### src/rtl/serial_row_loader_pkg.sv
// ============================================================================
// Package     : loader_pkg
// Description : Shared defaults, FSM state encoding and the bit-counter width
//               helper used by serial_row_loader and word_deserializer.
// Optional    : none here (SERIAL_PARITY_EN is consumed by the modules)
// Revision    : 1.0 - initial release
// ============================================================================
`default_nettype none

package loader_pkg;

  localparam int DEF_WORD_W       = 16;
  localparam int DEF_MAX_FEATURES = 15;
  localparam int DEF_DATA_WIDTH   = DEF_WORD_W * (DEF_MAX_FEATURES + 1);

  typedef enum logic [1:0] {
    IDLE = 2'd0,
    LOAD = 2'd1,
    DONE = 2'd2
  } state_t;

  // Width of a counter that indexes the WORD_W/LANES beats of one word.
  // A single-beat word (LANES == WORD_W) still gets a 1-bit counter.
  function automatic int bit_cnt_width(input int word_w, input int lanes);
    int beats;
    beats = word_w / lanes;
    return (beats <= 1) ? 1 : $clog2(beats);
  endfunction

endpackage : loader_pkg

`default_nettype wire

### src/rtl/word_deserializer.sv
// ============================================================================
// Module      : word_deserializer
// Description : Collects LANES serial bits per enabled cycle, LSB first, into a
//               WORD_W-bit word and flags the cycle in which the word is
//               complete. With SERIAL_PARITY_EN defined, every word is followed
//               by one extra beat whose lane 0 carries even parity; the word is
//               released on that beat together with the parity result.
// Ports       : CLK, RST (async, active low)
//               clear_i      - drop any partial word, restart the beat count
//               en_i         - sample S_i this cycle
//               S_i          - lane k carries bit LANES*n+k of the word
//               word_o       - assembled word (valid while word_ready_o = 1)
//               word_ready_o - combinational completion flag
//               par_err_o    - parity mismatch on the completing beat
// Optional    : SERIAL_PARITY_EN
// Revision    : 1.0 - initial release
// ============================================================================
`default_nettype none

module word_deserializer
  import loader_pkg::*;
#(
  parameter int WORD_W = DEF_WORD_W,
  parameter int LANES  = 1
) (
  input  logic              CLK,
  input  logic              RST,
  input  logic              clear_i,
  input  logic              en_i,
  input  logic [LANES-1:0]  S_i,
  output logic [WORD_W-1:0] word_o,
  output logic              word_ready_o,
  output logic              par_err_o
);

`ifdef SERIAL_PARITY_EN
  localparam int c_PAR_BEATS = 1;
`else
  localparam int c_PAR_BEATS = 0;
`endif
  localparam int c_BEATS = WORD_W / LANES;
  localparam int c_CNT_W = bit_cnt_width(WORD_W, LANES) + c_PAR_BEATS;
  localparam logic [c_CNT_W-1:0] c_LAST = c_CNT_W'(c_BEATS - 1 + c_PAR_BEATS);

  logic [WORD_W-1:0]  shreg_q, shreg_d;
  logic [WORD_W-1:0]  shift_in;
  logic [c_CNT_W-1:0] cnt_q, cnt_d;

  // New lanes enter at the top and move down, so after c_BEATS shifts the
  // first bits received sit at bit 0.
  generate
    if (LANES == WORD_W) begin : g_single_beat
      assign shift_in = S_i;
    end else begin : g_multi_beat
      assign shift_in = {S_i, shreg_q[WORD_W-1:LANES]};
    end
  endgenerate

  always_comb begin
    shreg_d      = shreg_q;
    cnt_d        = cnt_q;
    word_ready_o = 1'b0;
    par_err_o    = 1'b0;
`ifdef SERIAL_PARITY_EN
    // The parity beat does not shift; the word is already complete in shreg.
    word_o = shreg_q;
    if (en_i) begin
      if (cnt_q == c_LAST) begin
        word_ready_o = 1'b1;
        par_err_o    = ((^shreg_q) != S_i[0]);
      end else begin
        shreg_d = shift_in;
      end
    end
`else
    word_o = shift_in;
    if (en_i) begin
      shreg_d      = shift_in;
      word_ready_o = (cnt_q == c_LAST);
    end
`endif
    if (en_i) begin
      cnt_d = word_ready_o ? '0 : cnt_q + c_CNT_W'(1);
    end
  end

  always_ff @(posedge CLK or negedge RST) begin
    if (!RST) begin
      shreg_q <= '0;
      cnt_q   <= '0;
    end else if (clear_i) begin
      shreg_q <= '0;
      cnt_q   <= '0;
    end else begin
      shreg_q <= shreg_d;
      cnt_q   <= cnt_d;
    end
  end

endmodule : word_deserializer

`default_nettype wire

### src/rtl/serial_row_loader.sv
// ============================================================================
// Module      : serial_row_loader
// Description : Serial-to-parallel dataset loader. Rows of (feat+1) words
//               arrive highest word index first; each completed row is written
//               as one DATA_WIDTH-wide memory word at consecutive row addresses
//               until data_points+1 rows have been written.
// Ports       : CLK, RST (async, active low)
//               start, abort      - load request / cancel
//               feat, data_points - row shape and last row index (on start)
//               s_valid, S        - serial stream, LANES bits per valid cycle
//               wr_en, wr_addr, wr_data - row write port (held between strobes)
//               busy, done        - status
//               parity_err        - sticky parity mismatch (0 without parity)
// Optional    : SERIAL_PARITY_EN - per-word even parity beat on lane 0
// Revision    : 1.0 - initial release
// ============================================================================
`default_nettype none

module serial_row_loader
  import loader_pkg::*;
#(
  parameter int WORD_W       = DEF_WORD_W,
  parameter int MAX_FEATURES = DEF_MAX_FEATURES,
  parameter int ADDR_WIDTH   = 12,
  parameter int LANES        = 1,
  parameter int DATA_WIDTH   = WORD_W * (MAX_FEATURES + 1)
) (
  input  logic                  CLK,
  input  logic                  RST,
  input  logic                  start,
  input  logic                  abort,
  input  logic [3:0]            feat,
  input  logic [ADDR_WIDTH-1:0] data_points,
  input  logic                  s_valid,
  input  logic [LANES-1:0]      S,
  output logic                  wr_en,
  output logic [ADDR_WIDTH-1:0] wr_addr,
  output logic [DATA_WIDTH-1:0] wr_data,
  output logic                  busy,
  output logic                  done,
  output logic                  parity_err
);

  state_t                state_q;
  logic [3:0]            feat_q;
  logic [ADDR_WIDTH-1:0] dp_q;
  logic [3:0]            word_idx_q;
  logic [ADDR_WIDTH-1:0] row_idx_q;
  logic [DATA_WIDTH-1:0] row_buf_q;
  logic [DATA_WIDTH-1:0] row_ins_d;
  logic                  last_wr_q;
  logic                  wr_en_q;
  logic [ADDR_WIDTH-1:0] wr_addr_q;
  logic [DATA_WIDTH-1:0] wr_data_q;
  logic                  busy_q;
  logic                  done_q;
  logic                  par_err_q;

  logic                  in_load;
  logic                  des_clear;
  logic                  des_en;
  logic [WORD_W-1:0]     des_word;
  logic                  des_ready;
  logic                  des_par_err;

  assign in_load   = (state_q == LOAD);
  // Abort wins over start; start is only honoured outside LOAD.
  assign des_clear = (start && !in_load) || (abort && in_load);
  assign des_en    = s_valid && in_load && !abort;

  word_deserializer #(
    .WORD_W (WORD_W),
    .LANES  (LANES)
  ) u_deser (
    .CLK          (CLK),
    .RST          (RST),
    .clear_i      (des_clear),
    .en_i         (des_en),
    .S_i          (S),
    .word_o       (des_word),
    .word_ready_o (des_ready),
    .par_err_o    (des_par_err)
  );

  // Row buffer with the completing word dropped into slot word_idx_q.
  always_comb begin
    row_ins_d = row_buf_q;
    for (int j = 0; j <= MAX_FEATURES; j++) begin
      if (word_idx_q == 4'(j)) begin
        row_ins_d[j*WORD_W +: WORD_W] = des_word;
      end
    end
  end

  always_ff @(posedge CLK or negedge RST) begin
    if (!RST) begin
      state_q    <= IDLE;
      feat_q     <= '0;
      dp_q       <= '0;
      word_idx_q <= '0;
      row_idx_q  <= '0;
      row_buf_q  <= '0;
      last_wr_q  <= 1'b0;
      wr_en_q    <= 1'b0;
      wr_addr_q  <= '0;
      wr_data_q  <= '0;
      busy_q     <= 1'b0;
      done_q     <= 1'b0;
      par_err_q  <= 1'b0;
    end else begin
      wr_en_q <= 1'b0;
      case (state_q)
        IDLE, DONE: begin
          if (start) begin
            state_q    <= LOAD;
            feat_q     <= feat;
            dp_q       <= data_points;
            word_idx_q <= feat;
            row_idx_q  <= '0;
            row_buf_q  <= '0;
            last_wr_q  <= 1'b0;
            busy_q     <= 1'b1;
            done_q     <= 1'b0;
            par_err_q  <= 1'b0;
          end
        end
        LOAD: begin
          if (abort) begin
            state_q    <= IDLE;
            busy_q     <= 1'b0;
            row_idx_q  <= '0;
            row_buf_q  <= '0;
            word_idx_q <= feat_q;
            last_wr_q  <= 1'b0;
          end else if (last_wr_q) begin
            // Final strobe is on the bus this cycle; report completion next.
            state_q   <= DONE;
            busy_q    <= 1'b0;
            done_q    <= 1'b1;
            last_wr_q <= 1'b0;
          end else if (des_ready) begin
            if (des_par_err) begin
              par_err_q <= 1'b1;
            end
            if (word_idx_q == 4'd0) begin
              wr_en_q    <= 1'b1;
              wr_addr_q  <= row_idx_q;
              wr_data_q  <= row_ins_d;
              row_buf_q  <= '0;
              word_idx_q <= feat_q;
              row_idx_q  <= row_idx_q + ADDR_WIDTH'(1);
              if (row_idx_q == dp_q) begin
                last_wr_q <= 1'b1;
              end
            end else begin
              row_buf_q  <= row_ins_d;
              word_idx_q <= word_idx_q - 4'd1;
            end
          end
        end
        default: begin
          state_q <= IDLE;
          busy_q  <= 1'b0;
          done_q  <= 1'b0;
        end
      endcase
    end
  end

  assign wr_en      = wr_en_q;
  assign wr_addr    = wr_addr_q;
  assign wr_data    = wr_data_q;
  assign busy       = busy_q;
  assign done       = done_q;
  assign parity_err = par_err_q;

endmodule : serial_row_loader

`default_nettype wire

### config.mk
export PLATFORM = asap7
export DESIGN_NAME = serial_row_loader
export DESIGN_NICKNAME = d
export VERILOG_FILES = /design/src/rtl/serial_row_loader_pkg.sv /design/src/rtl/word_deserializer.sv /design/src/rtl/serial_row_loader.sv
export SDC_FILE = /design/constraint.sdc
export NUM_CORES = 1
export LEC_CHECK = 0
export BUFFER_PORTS_ARGS = -buffer_cell BUFx2_ASAP7_75t_R
export CELL_PAD_IN_SITES_DETAIL_PLACEMENT = 0
export CELL_PAD_IN_SITES_GLOBAL_PLACEMENT = 1
export CORE_ASPECT_RATIO = 0.75
export CORE_MARGIN = 1
export CORE_UTILIZATION = 25
export CORNER = WC
export CTS_BUF_LIST = BUFx8_ASAP7_75t_R
export DETAILED_ROUTE_END_ITERATION = 7
export GPL_TIMING_DRIVEN = 1
export PLACE_DENSITY_LB_ADDON = 0.3
export SKIP_LAST_GASP = 1
export SYNTH_ARGS = -nofsm -noshare
export SYNTH_HDL_FRONTEND = slang
export SYNTH_SLANG_ARGS = --single-unit
### constraint.sdc
# times in ps, capacitances in fF
create_clock -name CLK -period 575 [get_ports CLK]
set_input_delay 143.75 -clock CLK [delete_from_list [all_inputs] [get_ports CLK]]
set_output_delay 143.75 -clock CLK [all_outputs]
set_load 5 [all_outputs]
Word level (Yosys, flattened, before mapping):

Index checks and enable logic that the tools add are counted.

* register bits after elaboration: 582
* latch bits: 0
* bits in writable memories: 0
* ROM bits: 0
* bits of input ports: 22
* output and inout port bits: 272
* logic and storage cells: 127
* memories kept: 0

* add/subtract/negate cells: 3
* $mul: 0
* div/mod/pow operators: 0
* order comparisons: 0
* eq/ne operators: 26
* shift-type cells: 0
* multiplexer cells: 63
* bitwise gates (word level): 2
* reduce and logical (&&, ||, !) cells: 19

Operator list (count)
* 256-bit two-way mux: 5
* 256-bit one-hot mux with 2 select lines: 1
* 16-bit two-way mux: 18
* 12-bit two-way mux: 5
* 4-bit equality test (second input constant): 9
* 4-bit two-way mux: 8
* 12-bit one-hot mux with 2 select lines: 1
* 1-bit two-way mux: 17
* 4-bit by 3-bit equality test with 1-bit output (second input constant): 4
* 12-bit by 1-bit adder with 12-bit output (second input constant): 1
* 12-bit equality test: 1
* 5-bit AND reduction: 2
* 4-bit by 2-bit equality test with 1-bit output (second input constant): 2
* 4-bit one-hot mux with 2 select lines: 1
* 2-bit two-way mux: 3
* 2-bit inequality test (second input constant): 3
* 3-bit by 2-bit inequality test with 1-bit output (second input constant): 2
* 3-bit inequality test (second input constant): 2
* 1-bit one-hot mux with 2 select lines: 3
* 2-bit AND reduction: 3
* 4-bit by 1-bit adder with 4-bit output (second input constant): 1
* 4-bit by 1-bit equality test with 1-bit output (second input constant): 1
* 1-bit logical AND: 4
* 4-bit logical NOT: 1
* other kinds (12): 15

Longest topological paths before layout:

Gate-level depths: netlist of the first run.

* depth after elaboration: 8
* depth in mapped cells: 11
* depth with buffers taken out: 7

By module:

A second synthesis of the first run with hierarchy kept.

* cells, all modules: 3200
* area total of the unflattened synthesis: 443.334 um^2

Modules (own cells, without submodules)
* serial_row_loader: instances 1, cells an instance 3097, area an instance 428.171 um^2, seq. area each 206.978 um^2
* word_deserializer: instances 1, cells an instance 103, area an instance 15.163 um^2, seq. area each 7.203 um^2

Least setup slack after synthesis of the first run:

OpenSTA, ideal clock, no wires.

* kind: input port to flip-flop
* from: input port abort
* to: register row_buf_q[135]
* library setup time: 40.1 ps
* data arrival time: 464.5 ps
* data required time: 534.9 ps
* path slack: 70.4 ps
* cell stages on the path: 9
* buffers on the path: 5
* cells stage by stage: OR3x1 > BUFx3 > OA21x2 > BUFx6f > BUFx6f > OA21x2 > BUFx3 > BUFx4f > OAI22x1

* longest elaborated chain between the ends: 5
* elaborated cells on any way between the ends: 8
* classes of those cells: eq/ne: 2; mux: 3; reduce/logical: 3

RTL lines
* start, declared: line serial_row_loader.sv:31 `input logic abort,`
* 1-bit logical NOT: line serial_row_loader.sv:69 `assign des_en = s_valid && in_load && !abort;`
* 1-bit logical AND: line serial_row_loader.sv:69
* 1-bit two-way mux: line word_deserializer.sv:77 `if (en_i) begin`
* 3-bit by 2-bit inequality test with 1-bit output (no line)
* 4-bit AND reduction (no line)
* end signal, assigned: line serial_row_loader.sv:156 `row_buf_q <= row_ins_d;`
* end, declared: line serial_row_loader.sv:49 `logic [DATA_WIDTH-1:0] row_buf_q;`

Parallel ways exist; a longest one is shown, timed or not.
A chain may end at the register's enable or synchronous reset.

Worst setup path after layout of the first run:

* from: register word_idx_q[1]
* to: register row_buf_q[141]

* longest elaborated chain between the ends: 7
* elaborated cells on any way between the ends: 8
* classes of those cells: eq/ne: 1; mux: 6; reduce/logical: 1

RTL lines
* start, declared: line serial_row_loader.sv:47 `logic [3:0] word_idx_q;`
* start signal, assigned: line serial_row_loader.sv:118 `word_idx_q <= feat;`
* start signal, assigned: line serial_row_loader.sv:133 `word_idx_q <= feat_q;`
* start signal, assigned: line serial_row_loader.sv:150 `word_idx_q <= feat_q;`
* 4-bit equality test: line serial_row_loader.sv:89 `if (word_idx_q == 4'(j)) begin`
* 16-bit two-way mux: line serial_row_loader.sv:89
* 256-bit two-way mux (*): line serial_row_loader.sv:145 `if (word_idx_q == 4'd0) begin`
* 256-bit two-way mux (*): line serial_row_loader.sv:141 `end else if (des_ready) begin`
* 256-bit two-way mux (*): line serial_row_loader.sv:135 `end else if (last_wr_q) begin`
* 256-bit two-way mux (*): line serial_row_loader.sv:128 `if (abort) begin`
* 256-bit one-hot mux with 2 select lines (*): line serial_row_loader.sv:112 `case (state_q)`

Every way passes the cells marked *; elsewhere a longest branch is shown, timed or not. The select of a mux whose other input is x is not followed.

==> results of run 1 <==
## critical path: stages (launching register included)
cell,delay [ps]
DFFASRHQNx1,116
AND2x2,63
BUFx2,131
AND3x1,82
OA21x2,104
OAI22x1,39
## power by group
group	switching, mW	leakage, nW	internal (mW)	total, mW
registers	0.0112	1070	0.537	0.549
logic	0.271	3140	0.0780	0.352
clock network	0.358	347	0.458	0.816
total	0.640	4570	1.07	1.72
## cells in the mapped netlist (14+ instances only)
cell type | instances | share of area
OA211x2 | 115 | 0.034
AND3x1 | 23 | 0.0051
AO32x1 | 216 | 0.064
XNOR2x2 | 14 | 0.0057
OAI21x1 | 27 | 0.0080
OR4x1 | 14 | 0.0036
OAI22x1 | 19 | 0.0071
AND4x1 | 26 | 0.0068
DFFASRHQNx1 | 564 | 0.55
NAND2x1 | 153 | 0.034
AND5x1 | 127 | 0.038
OR3x1 | 36 | 0.0080
AOI21x1 | 35 | 0.010
BUFx2 | 431 | 0.080
AO21x1 | 258 | 0.058
INVx1 | 520 | 0.058
NOR2x1 | 30 | 0.0067
OA21x2 | 34 | 0.0089
## cell type report
type                       instances  area [sq um]
inverter                         522         22.92
tie                              565         24.71
sequential                       564         213.8
multi-input combinational       1163         120.9
fill                            7278          1108
timing repair buffer             437         35.11
tap                              316         9.215
clock inverter                    37         2.187
clock buffer                      97         16.97
## timing repair
| action | CTS | global route |
|---|---|---|
| resized for setup | 0 | 3 |
| setup buffers | 0 | 2 |
| endpoints found under the hold margin | 0 | 1 |
| setup endpoints to repair | 0 | 31 |
| hold buffers | 0 | 1 |
## metrics by stage
stage / utilization / setup WS [ps]
global route: 0.2868 / 2.444
floorplan: - / 70.36
finish: 0.2868 / 13.63
CTS: 0.2866 / 20.37
detailed placement: 0.2743 / 0.7363
global placement: 0.2743 / -2.889
## per-layer routing
metal / vias up / GRT usage
M1: 9687 / -
M2: 17030 / 0.2028
M3: 1623 / 0.1582
M4: 347 / 0.02719
M5: 0 / 0.01957
M6: 0 / 0
M7: - / 0
## logic make-up (layout without fill, tap and decap cells)
logic type      count (synthesis)  in the layout  synth area share
xor+xnor                       15             15          0.006139
compound gates                720            720            0.1951
buf+inv                       978           1093            0.1458
flops                         564            564            0.5456
other cells                     2            565         0.0002232
simple gates                  428            428            0.1071
## worst max path at each step
stage / startpoint / end / slack [ps] / depth (start not counted)
after global routing: u_deser.cnt_q[1] / wr_data[228] / 2 / 7
final: word_idx_q[1] / row_buf_q[141] / 14 / 5
after CTS: word_idx_q[0] / row_buf_q[141] / 20 / 5
after detailed placement: abort / row_buf_q[33] / 0.7 / 8
after global placement: abort / row_buf_q[26] / -3 / 8
after floorplan: abort / row_buf_q[135] / 70 / 9
## flip-flops by register name, summed over array words and instances (netlist names)
register	cells
wr_data	256
row_buf_q	240
u_deser.shreg_q	15
dp_q	12
row_idx_q	12
wr_addr	12
feat_q	4
u_deser.cnt_q	4
word_idx_q	4
state_q	2
done	1
last_wr_q	1
wr_en	1
==> flow_summary.json, run 1 <==
{
  "vias": 28690,
  "design_area_sq_um": 445.8,
  "grt_pass1_vias": 23980,
  "synthCells": 2707,
  "port-buffer-count": 292,
  "synth_area_per_cell_sq_um": 0.1448,
  "drv_slew": 0,
  "skew_ps": 10.60,
  "hp-start": "data_points[7]",
  "critPathKind": "flop to flop",
  "ys_ff_latch": 564,
  "rsz0062_at_grt": "false",
  "relSlewSlack": 0.1084,
  "detail-route-antenna-nets": 0,
  "post-place-cells": 3564,
  "cp-start-kind": "flop",
  "cts-buffers-inserted": 77,
  "max-vdd-ir-drop_mv": 2.312,
  "place.gp.congestion": 0.5504,
  "reg2reg_to": "row_buf_q[141]",
  "top_layer_used": "M5",
  "p_leak_nw": 4566,
  "nNetsFinal": 3352,
  "hold_depth": 2,
  "track_usage": 0.08294,
  "routed-wl-m3_mm": 5.698,
  "wl_per_cell_microns": 3.324,
  "worstPathRequired_ps": 696,
  "grt_max_degree": 71,
  "die_y_microns": 36.29,
  "total_power_mw": 1.718,
  "syn-cell-area_sq_um": 391.9,
  "period_share": 0.9763,
  "placed_cell_area_sq_um": 426.3,
  "synthArstFlopShare": 1.000,
  "dieArea_sq_um": 1731,
  "yosysSeqAreaShare": 0.5456,
  "clock-root-buffer": "BUFx8",
  "ff2ff_setup_slack_ps": 14,
  "finalHoldViolCount": 0,
  "status": "finished clean",
  "clockBufferDepth": 3,
  "h-tree-depth": 3,
  "fin_cells": 3701,
  "hpwlAfterDp_mm": 8.170,
  "min_to": "dp_q[7]",
  "coreArea_sq_um": 1554,
  "wirelength_mm": 12.30,
  "final_cell_mix": "DFFASRHQNx1 (564), TIEHIx1 (564), INVx1 (537), BUFx2 (366), AO21x1 (258)",
  "tritoncts": "done",
  "diodes": 0,
  "setup_viol": 0,
  "worst_pin_slew_ps": 285.3,
  "fin_crit_ps": 561.4,
  "firstDrtPassIters": 4,
  "drive_gt1_frac": 0.2213,
  "drc_errors": 0,
  "wl_m4_mm": 1.007,
  "hold_slack_ps": 35.38,
  "via_per_inst": 7.752,
  "reg2reg_depth": 5,
  "power_density_nw_per_um2": 3853,
  "m2Wirelength_mm": 5.170,
  "rows": 126,
  "ioPinCount": 294,
  "area.growth.synth_to_final_pct": 13.75,
  "synth_cell_types": 34,
  "clkSlewWorstSetupHoldPaths_ps": 21,
  "crit_fanout": 49,
  "overflow": 0,
  "setup_tns_ps": 0,
  "ys_warn_count": 1,
  "drt-initial-drc-count": 834,
  "cp-end-kind": "flop",
  "cts.sinks": 564,
  "cap_violations": 0,
  "die_w_microns": 47.72,
  "grt_pass1_wl_mm": 17.06,
  "yosys_most_used_dff": "DFFASRHQNx1",
  "arrival_ps": 683,
  "start_util": 0.2521,
  "max_freq_mhz": 1781,
  "hold_class": "primary input to flop",
  "r2r_start": "word_idx_q[1]",
  "clock_latency_ps": 139
}
(Power assumes the default switching activity.)
==> inputs of run 2 (changes only) <==
Settings changed: BUFFER_PORTS_ARGS -buffer_cell BUFx2_ASAP7_75t_R to default, DONT_BUFFER_PORTS from default to 1.
==> flow_summary.json, run 2 (same netlist as run 1, synthesis figures left out) <==
{
  "status": "finished clean",
  "reg2reg_depth": 7,
  "wirelength_mm": 12.30,
  "reg2reg_to": "row_buf_q[22]",
  "post-place-cells": 3271,
  "wl_per_cell_microns": 3.600,
  "worst_pin_slew_ps": 266.4,
  "skew_ps": 12.64,
  "crit_fanout": 43,
  "drive_gt1_frac": 0.1468,
  "crit_start": "state_q[0]",
  "hpwlAfterDp_mm": 8.160,
  "cts.sinks": 564,
  "total_power_mw": 1.674,
  "fill_cells": 7032,
  "hold_class": "primary input to flop",
  "clock-root-buffer": "BUFx8",
  "max_freq_mhz": 1777,
  "rsz0062_at_grt": "false",
  "die_y_microns": 36.29,
  "arrival_ps": 666,
  "design_area_sq_um": 424.0,
  "diodes": 0,
  "rows": 126,
  "die_w_microns": 47.72,
  "firstDrtPassIters": 4,
  "via_per_inst": 8.032,
  "critPathKind": "flop to flop",
  "port-buffer-count": 0,
  "endpoint": "row_buf_q[22]",
  "ioPinCount": 294,
  "m2Wirelength_mm": 4.852,
  "detail-route-antenna-nets": 0,
  "largest_reg_flops": 256,
  "drc_errors": 0,
  "cts-buffers-inserted": 75,
  "wl_m4_mm": 1.247,
  "power_density_nw_per_um2": 3948,
  "dieArea_sq_um": 1731,
  "track_usage": 0.08283,
  "final_cell_mix": "DFFASRHQNx1 (564), TIEHIx1 (564), INVx1 (546), AO21x1 (258), AO32x1 (216)",
  "finalHoldViolCount": 0,
  "tritoncts": "done",
  "hp-start": "start",
  "coreArea_sq_um": 1554,
  "overflow": 0,
  "grt_pass1_vias": 22810,
  "r2r_start": "state_q[0]",
  "worstPathRequired_ps": 678,
  "grt_pass1_wl_mm": 16.86,
  "cap_violations": 0,
  "clkSlewWorstSetupHoldPaths_ps": 21,
  "setup_viol": 0,
  "cp-start-kind": "flop",
  "routed-wl-m3_mm": 5.727,
  "place.gp.congestion": 0.5499,
  "p_leak_nw": 3954,
  "placed_cell_area_sq_um": 404.8,
  "start_util": 0.2521,
  "max-vdd-ir-drop_mv": 2.416,
  "drv_slew": 0,
  "clockBufferDepth": 3,
  "relSlewSlack": 0.1676,
  "vias": 27440,
  "cp-end-kind": "flop",
  "setup_tns_ps": 0,
  "fin_crit_ps": 562.8,
  "grt_max_degree": 76,
  "clock_latency_ps": 141,
  "drt-initial-drc-count": 935,
  "period_share": 0.9788,
  "nNetsFinal": 3072,
  "fin_cells": 3416,
  "ff2ff_setup_slack_ps": 12,
  "h-tree-depth": 3,
  "area.growth.synth_to_final_pct": 8.208
}
-- run 2: changes by cell type in the layout (fill, tap and decap cells not counted), moves of 3 or more --
| cell | before | now |
|---|---|---|
| BUFx2 | 366 | 95 |
| INVx1 | 537 | 546 |
| BUFx3 | 28 | 25 |
| INVx2 | 10 | 3 |
| BUFx8 | 99 | 89 |
| BUFx6f | 26 | 23 |
-- run 2: layout make-up --
cell class / instances / area, sq um / area share
clock buffer: 89 / 15.57 / 0.03672
timing repair buffer: 159 / 14.65 / 0.03456
tie: 565 / 24.71 / 0.05828
tap: 316 / 9.215 / 0.02173
sequential: 564 / 213.8 / 0.5042
clock inverter: 38 / 2.304 / 0.005433
inverter: 522 / 22.93 / 0.05408
multi-input combinational: 1163 / 120.9 / 0.2850
-- run 2: worst max-delay path, stage by stage, from the launching register on --
cell         delay, ps
DFFASRHQNx1        111
BUFx2               56
AND2x4              36
AO21x2              53
OA21x2              50
BUFx6f              56
OAI21x1             70
AO32x1              70
-- run 2: where the power goes --
part	switching [mW]	internal, mW	total [mW]
clock	0.349	0.422	0.771
sequential	0.0125	0.537	0.550
combinational	0.270	0.0802	0.353
total	0.632	1.04	1.67
-- run 2: how the worst min path moves through the flow --
| stage | depth (start not counted) | to | slack, ps |
|---|---|---|---|
| after floorplan | 1 | row_buf_q[141] | 78 |
| after global placement | 1 | row_buf_q[139] | 83 |
| after detailed placement | 1 | row_buf_q[137] | 82 |
| after CTS | 2 | feat_q[1] | 2 |
| after global routing | 2 | word_idx_q[3] | 6 |
| final | 2 | feat_q[3] | 26 |
-- run 2: per-stage QoR --
stage | util | hold slack, ps | worst slack (ps)
after floorplan | - | 78.27 | 70.36
after global placement | 0.2605 | 82.55 | 9.549
after detailed placement | 0.2605 | 82.26 | 6.136
after CTS | 0.2727 | 2.456 | 12.69
after global routing | 0.2728 | 5.613 | 1.098
final | 0.2728 | 26.22 | 12.16
-- run 2: timing repair --
action                                  4_1_cts  5_1_grt
hold buffers                                 15        1
setup buffers                                 0        2
endpoints found under the setup margin        0       40
endpoints found under the hold margin        20        1
resized for setup                             0        2
-- run 2: per-layer routing --
layer | part of all wire | up-vias | track usage
M4 | 0.10 | 347 | 0.03511
M2 | 0.39 | 16480 | 0.1915
M5 | 0.038 | 4 | 0.02056
M7 | 0 | - | 0
M6 | 0.00024 | 0 | 0
M1 | - | 9122 | -
M3 | 0.47 | 1489 | 0.1602
==> inputs of run 3 (changes only) <==
Settings changed: ABC_AREA from default to 1.
==> flow_summary.json, run 3 <==
{
  "diodes": 0,
  "port-buffer-count": 0,
  "grt_pass1_wl_mm": 16.02,
  "synth_top_area_frac": 0.4895,
  "synthCells": 3067,
  "overflow": 0,
  "p_comb_frac": 0.177,
  "yosysSeqAreaShare": 0.4895,
  "switching_share": 0.3336,
  "detail-route-antenna-nets": 0,
  "clockBufferDepth": 3,
  "ys_warn_count": 1,
  "h-tree-depth": 3,
  "cts-buffers-inserted": 78,
  "hold_class": "primary input to asynchronous set/reset pin",
  "ioPinCount": 294,
  "pwr-share-seq": 0.371,
  "fill_cells": 7952,
  "wl_per_cell_microns": 2.768,
  "yosysTopAreaCell": "DFFASRHQNx1",
  "start_util": 0.2522,
  "max-vdd-ir-drop_mv": 1.336,
  "crit_fanout": 68,
  "synth_area_per_cell_sq_um": 0.1424,
  "total_power_mw": 1.824,
  "cp-start-kind": "flop",
  "grt_max_degree": 144,
  "rows": 133,
  "grt_pass1_vias": 24540,
  "coreArea_sq_um": 1732,
  "rsz0062_at_grt": "false",
  "p_int_mw": 1.210,
  "status": "finished clean",
  "area.growth.synth_to_final_pct": 9.857,
  "tritoncts": "done",
  "critPathKind": "flop to flop",
  "dieArea_sq_um": 1920,
  "worstPathRequired_ps": 679,
  "relSlewSlack": 0.07476,
  "arrival_ps": 643,
  "synth_common_cells": "DFFASRHQNx1 (564), AO21x1 (470), NOR2x1 (461), INVx1 (333), NAND2x1 (322)",
  "hpwlAfterDp_mm": 7.073,
  "p_clk_frac": 0.452,
  "yosysMostFrequentCell": "DFFASRHQNx1",
  "finalHoldViolCount": 0,
  "final_cell_mix": "DFFASRHQNx1 (564), TIEHIx1 (564), AO21x1 (470), NOR2x1 (461), INVx1 (343)",
  "synth_area_leaders": "DFFASRHQNx1 (49%), AO21x1 (9.4%), NOR2x1 (9.2%), OAI21x1 (8.5%), NAND2x1 (6.4%)",
  "firstDrtPassIters": 4,
  "die_w_microns": 50.27,
  "vias": 27640,
  "switchingPower_uw": 608.3,
  "setup_viol": 0,
  "ys_ff_latch": 564,
  "drc_errors": 0,
  "p_leak_nw": 5284,
  "max_freq_mhz": 1856,
  "power_density_nw_per_um2": 3801,
  "clock_latency_ps": 139,
  "worst_pin_slew_ps": 296.1,
  "clkSlewWorstSetupHoldPaths_ps": 22,
  "setup_tns_ps": 0,
  "drive_gt1_frac": 0.1574,
  "drt-initial-drc-count": 537,
  "period_share": 0.9371,
  "largest_reg_flops": 256,
  "nNetsFinal": 3625,
  "track_usage": 0.06807,
  "place.gp.congestion": 0.5310,
  "via_per_inst": 6.921,
  "cts.sinks": 564,
  "clock-root-buffer": "BUFx8",
  "yosys_most_used_dff": "DFFASRHQNx1",
  "fin_crit_ps": 538.8,
  "cap_violations": 0,
  "synth_cell_types": 39,
  "cp-end-kind": "flop",
  "syn-cell-area_sq_um": 436.8,
  "wirelength_mm": 11.05,
  "skew_ps": 11.36,
  "synthArstFlopShare": 1.000,
  "drv_slew": 0,
  "die_y_microns": 38.20
}
==> run 3: cell types whose count changed in the layout (fill, tap and decap cells not counted), sizes merged, moves of 26 or more <==
cell	before	now
NOR2	30	464
AOI21	35	6
BUF	248	222
OA211	115	1
AND5	127	0
OR3	36	3
OAI21	27	317
AO21	269	470
INV	559	378
AO32	216	14
AND2	13	275
NAND2	155	327
==> run 3: layout make-up <==
cell class / instances / area, sq um / area share
Tap cell: 333 / 9.710 / 0.02024
Clock buffer: 100 / 17.50 / 0.03646
Timing Repair Buffer: 122 / 14.64 / 0.03051
Multi-Input combinational cell: 1931 / 182.1 / 0.3794
Clock inverter: 37 / 1.910 / 0.003980
Sequential cell: 564 / 213.8 / 0.4456
Inverter: 341 / 15.50 / 0.03230
Tie cell: 565 / 24.71 / 0.05150
==> run 3: per-layer routing <==
layer	vias to the layer above	global-route usage	wire length, microns
M7	-	0	0
M6	0	0	0
M5	0	0.01604	362
M4	323	0.01503	540
M3	1032	0.1270	5045
M2	16210	0.1767	5104
M1	10070	-	-
==> run 3: critical path: stages (launching register included) <==
cell	delay (ps)
DFFASRHQNx1	113
INVx2	31
NOR2x2	26
INVx1	52
NAND2x2	31
NAND2x2	52
INVx13	48
BUFx5	79
NOR2x1	24
AO21x1	28
==> run 3: worst paths after layout <==
| kind | startpoint | end | slack [ps] | depth (start not counted) |
|---|---|---|---|---|
| min in group CLK | abort | done | 22 | 2 |
| hold / removal | RST | wr_data[189] | 16 | 1 |
| setup / recovery | state_q[1] | row_buf_q[103] | 36 | 9 |
| hold reg to reg | wr_data[191] | wr_data[191] | 82 | 1 |
| max in group asynchronous | RST | wr_data[73] | 209 | 4 |
| setup reg to reg | state_q[1] | row_buf_q[103] | 36 | 9 |
==> run 3: what timing repair did <==
item                      CTS  global route
hold buffers               15             1
setup buffers               0             0
hold endpoints to repair   73            44
==> run 3: per-stage QoR <==
stage / cell area, sq um / hold WS [ps] / std cells / worst slack [ps] / utilization
2_1_floorplan: 461.4 / 79.15 / 3630 / 105.5 / -
3_3_place_gp: 458.3 / 82.13 / 3838 / 33.75 / 0.2647
3_5_place_dp: 458.3 / 82.12 / 3838 / 33.65 / 0.2647
4_1_cts: 478.9 / 0.2319 / 3990 / 37.29 / 0.2766
5_1_grt: 479.8 / 1.597 / 3993 / 10.19 / 0.2771
6_report: 479.8 / 16.24 / 3993 / 36.19 / 0.2771
==> run 3: power groups by stage <==
stage	Combinational (mW)	Sequential (mW)	Clock [mW]
finish	0.323	0.677	0.824
global route	0.346	0.677	0.883
CTS	0.328	0.677	0.845
detailed placement	0.323	0.691	0
global placement	0.323	0.691	0
floorplan	0.277	0.688	0
==> run 3: cell families after synthesis <==
group           after synthesis  share of synthesized area
buf+inv                     570                    0.09346
other cells                   2                  0.0002003
flops                       564                     0.4895
simple gates               1089                     0.2211
compound gates              822                     0.1884
xor+xnor                     20                   0.007344
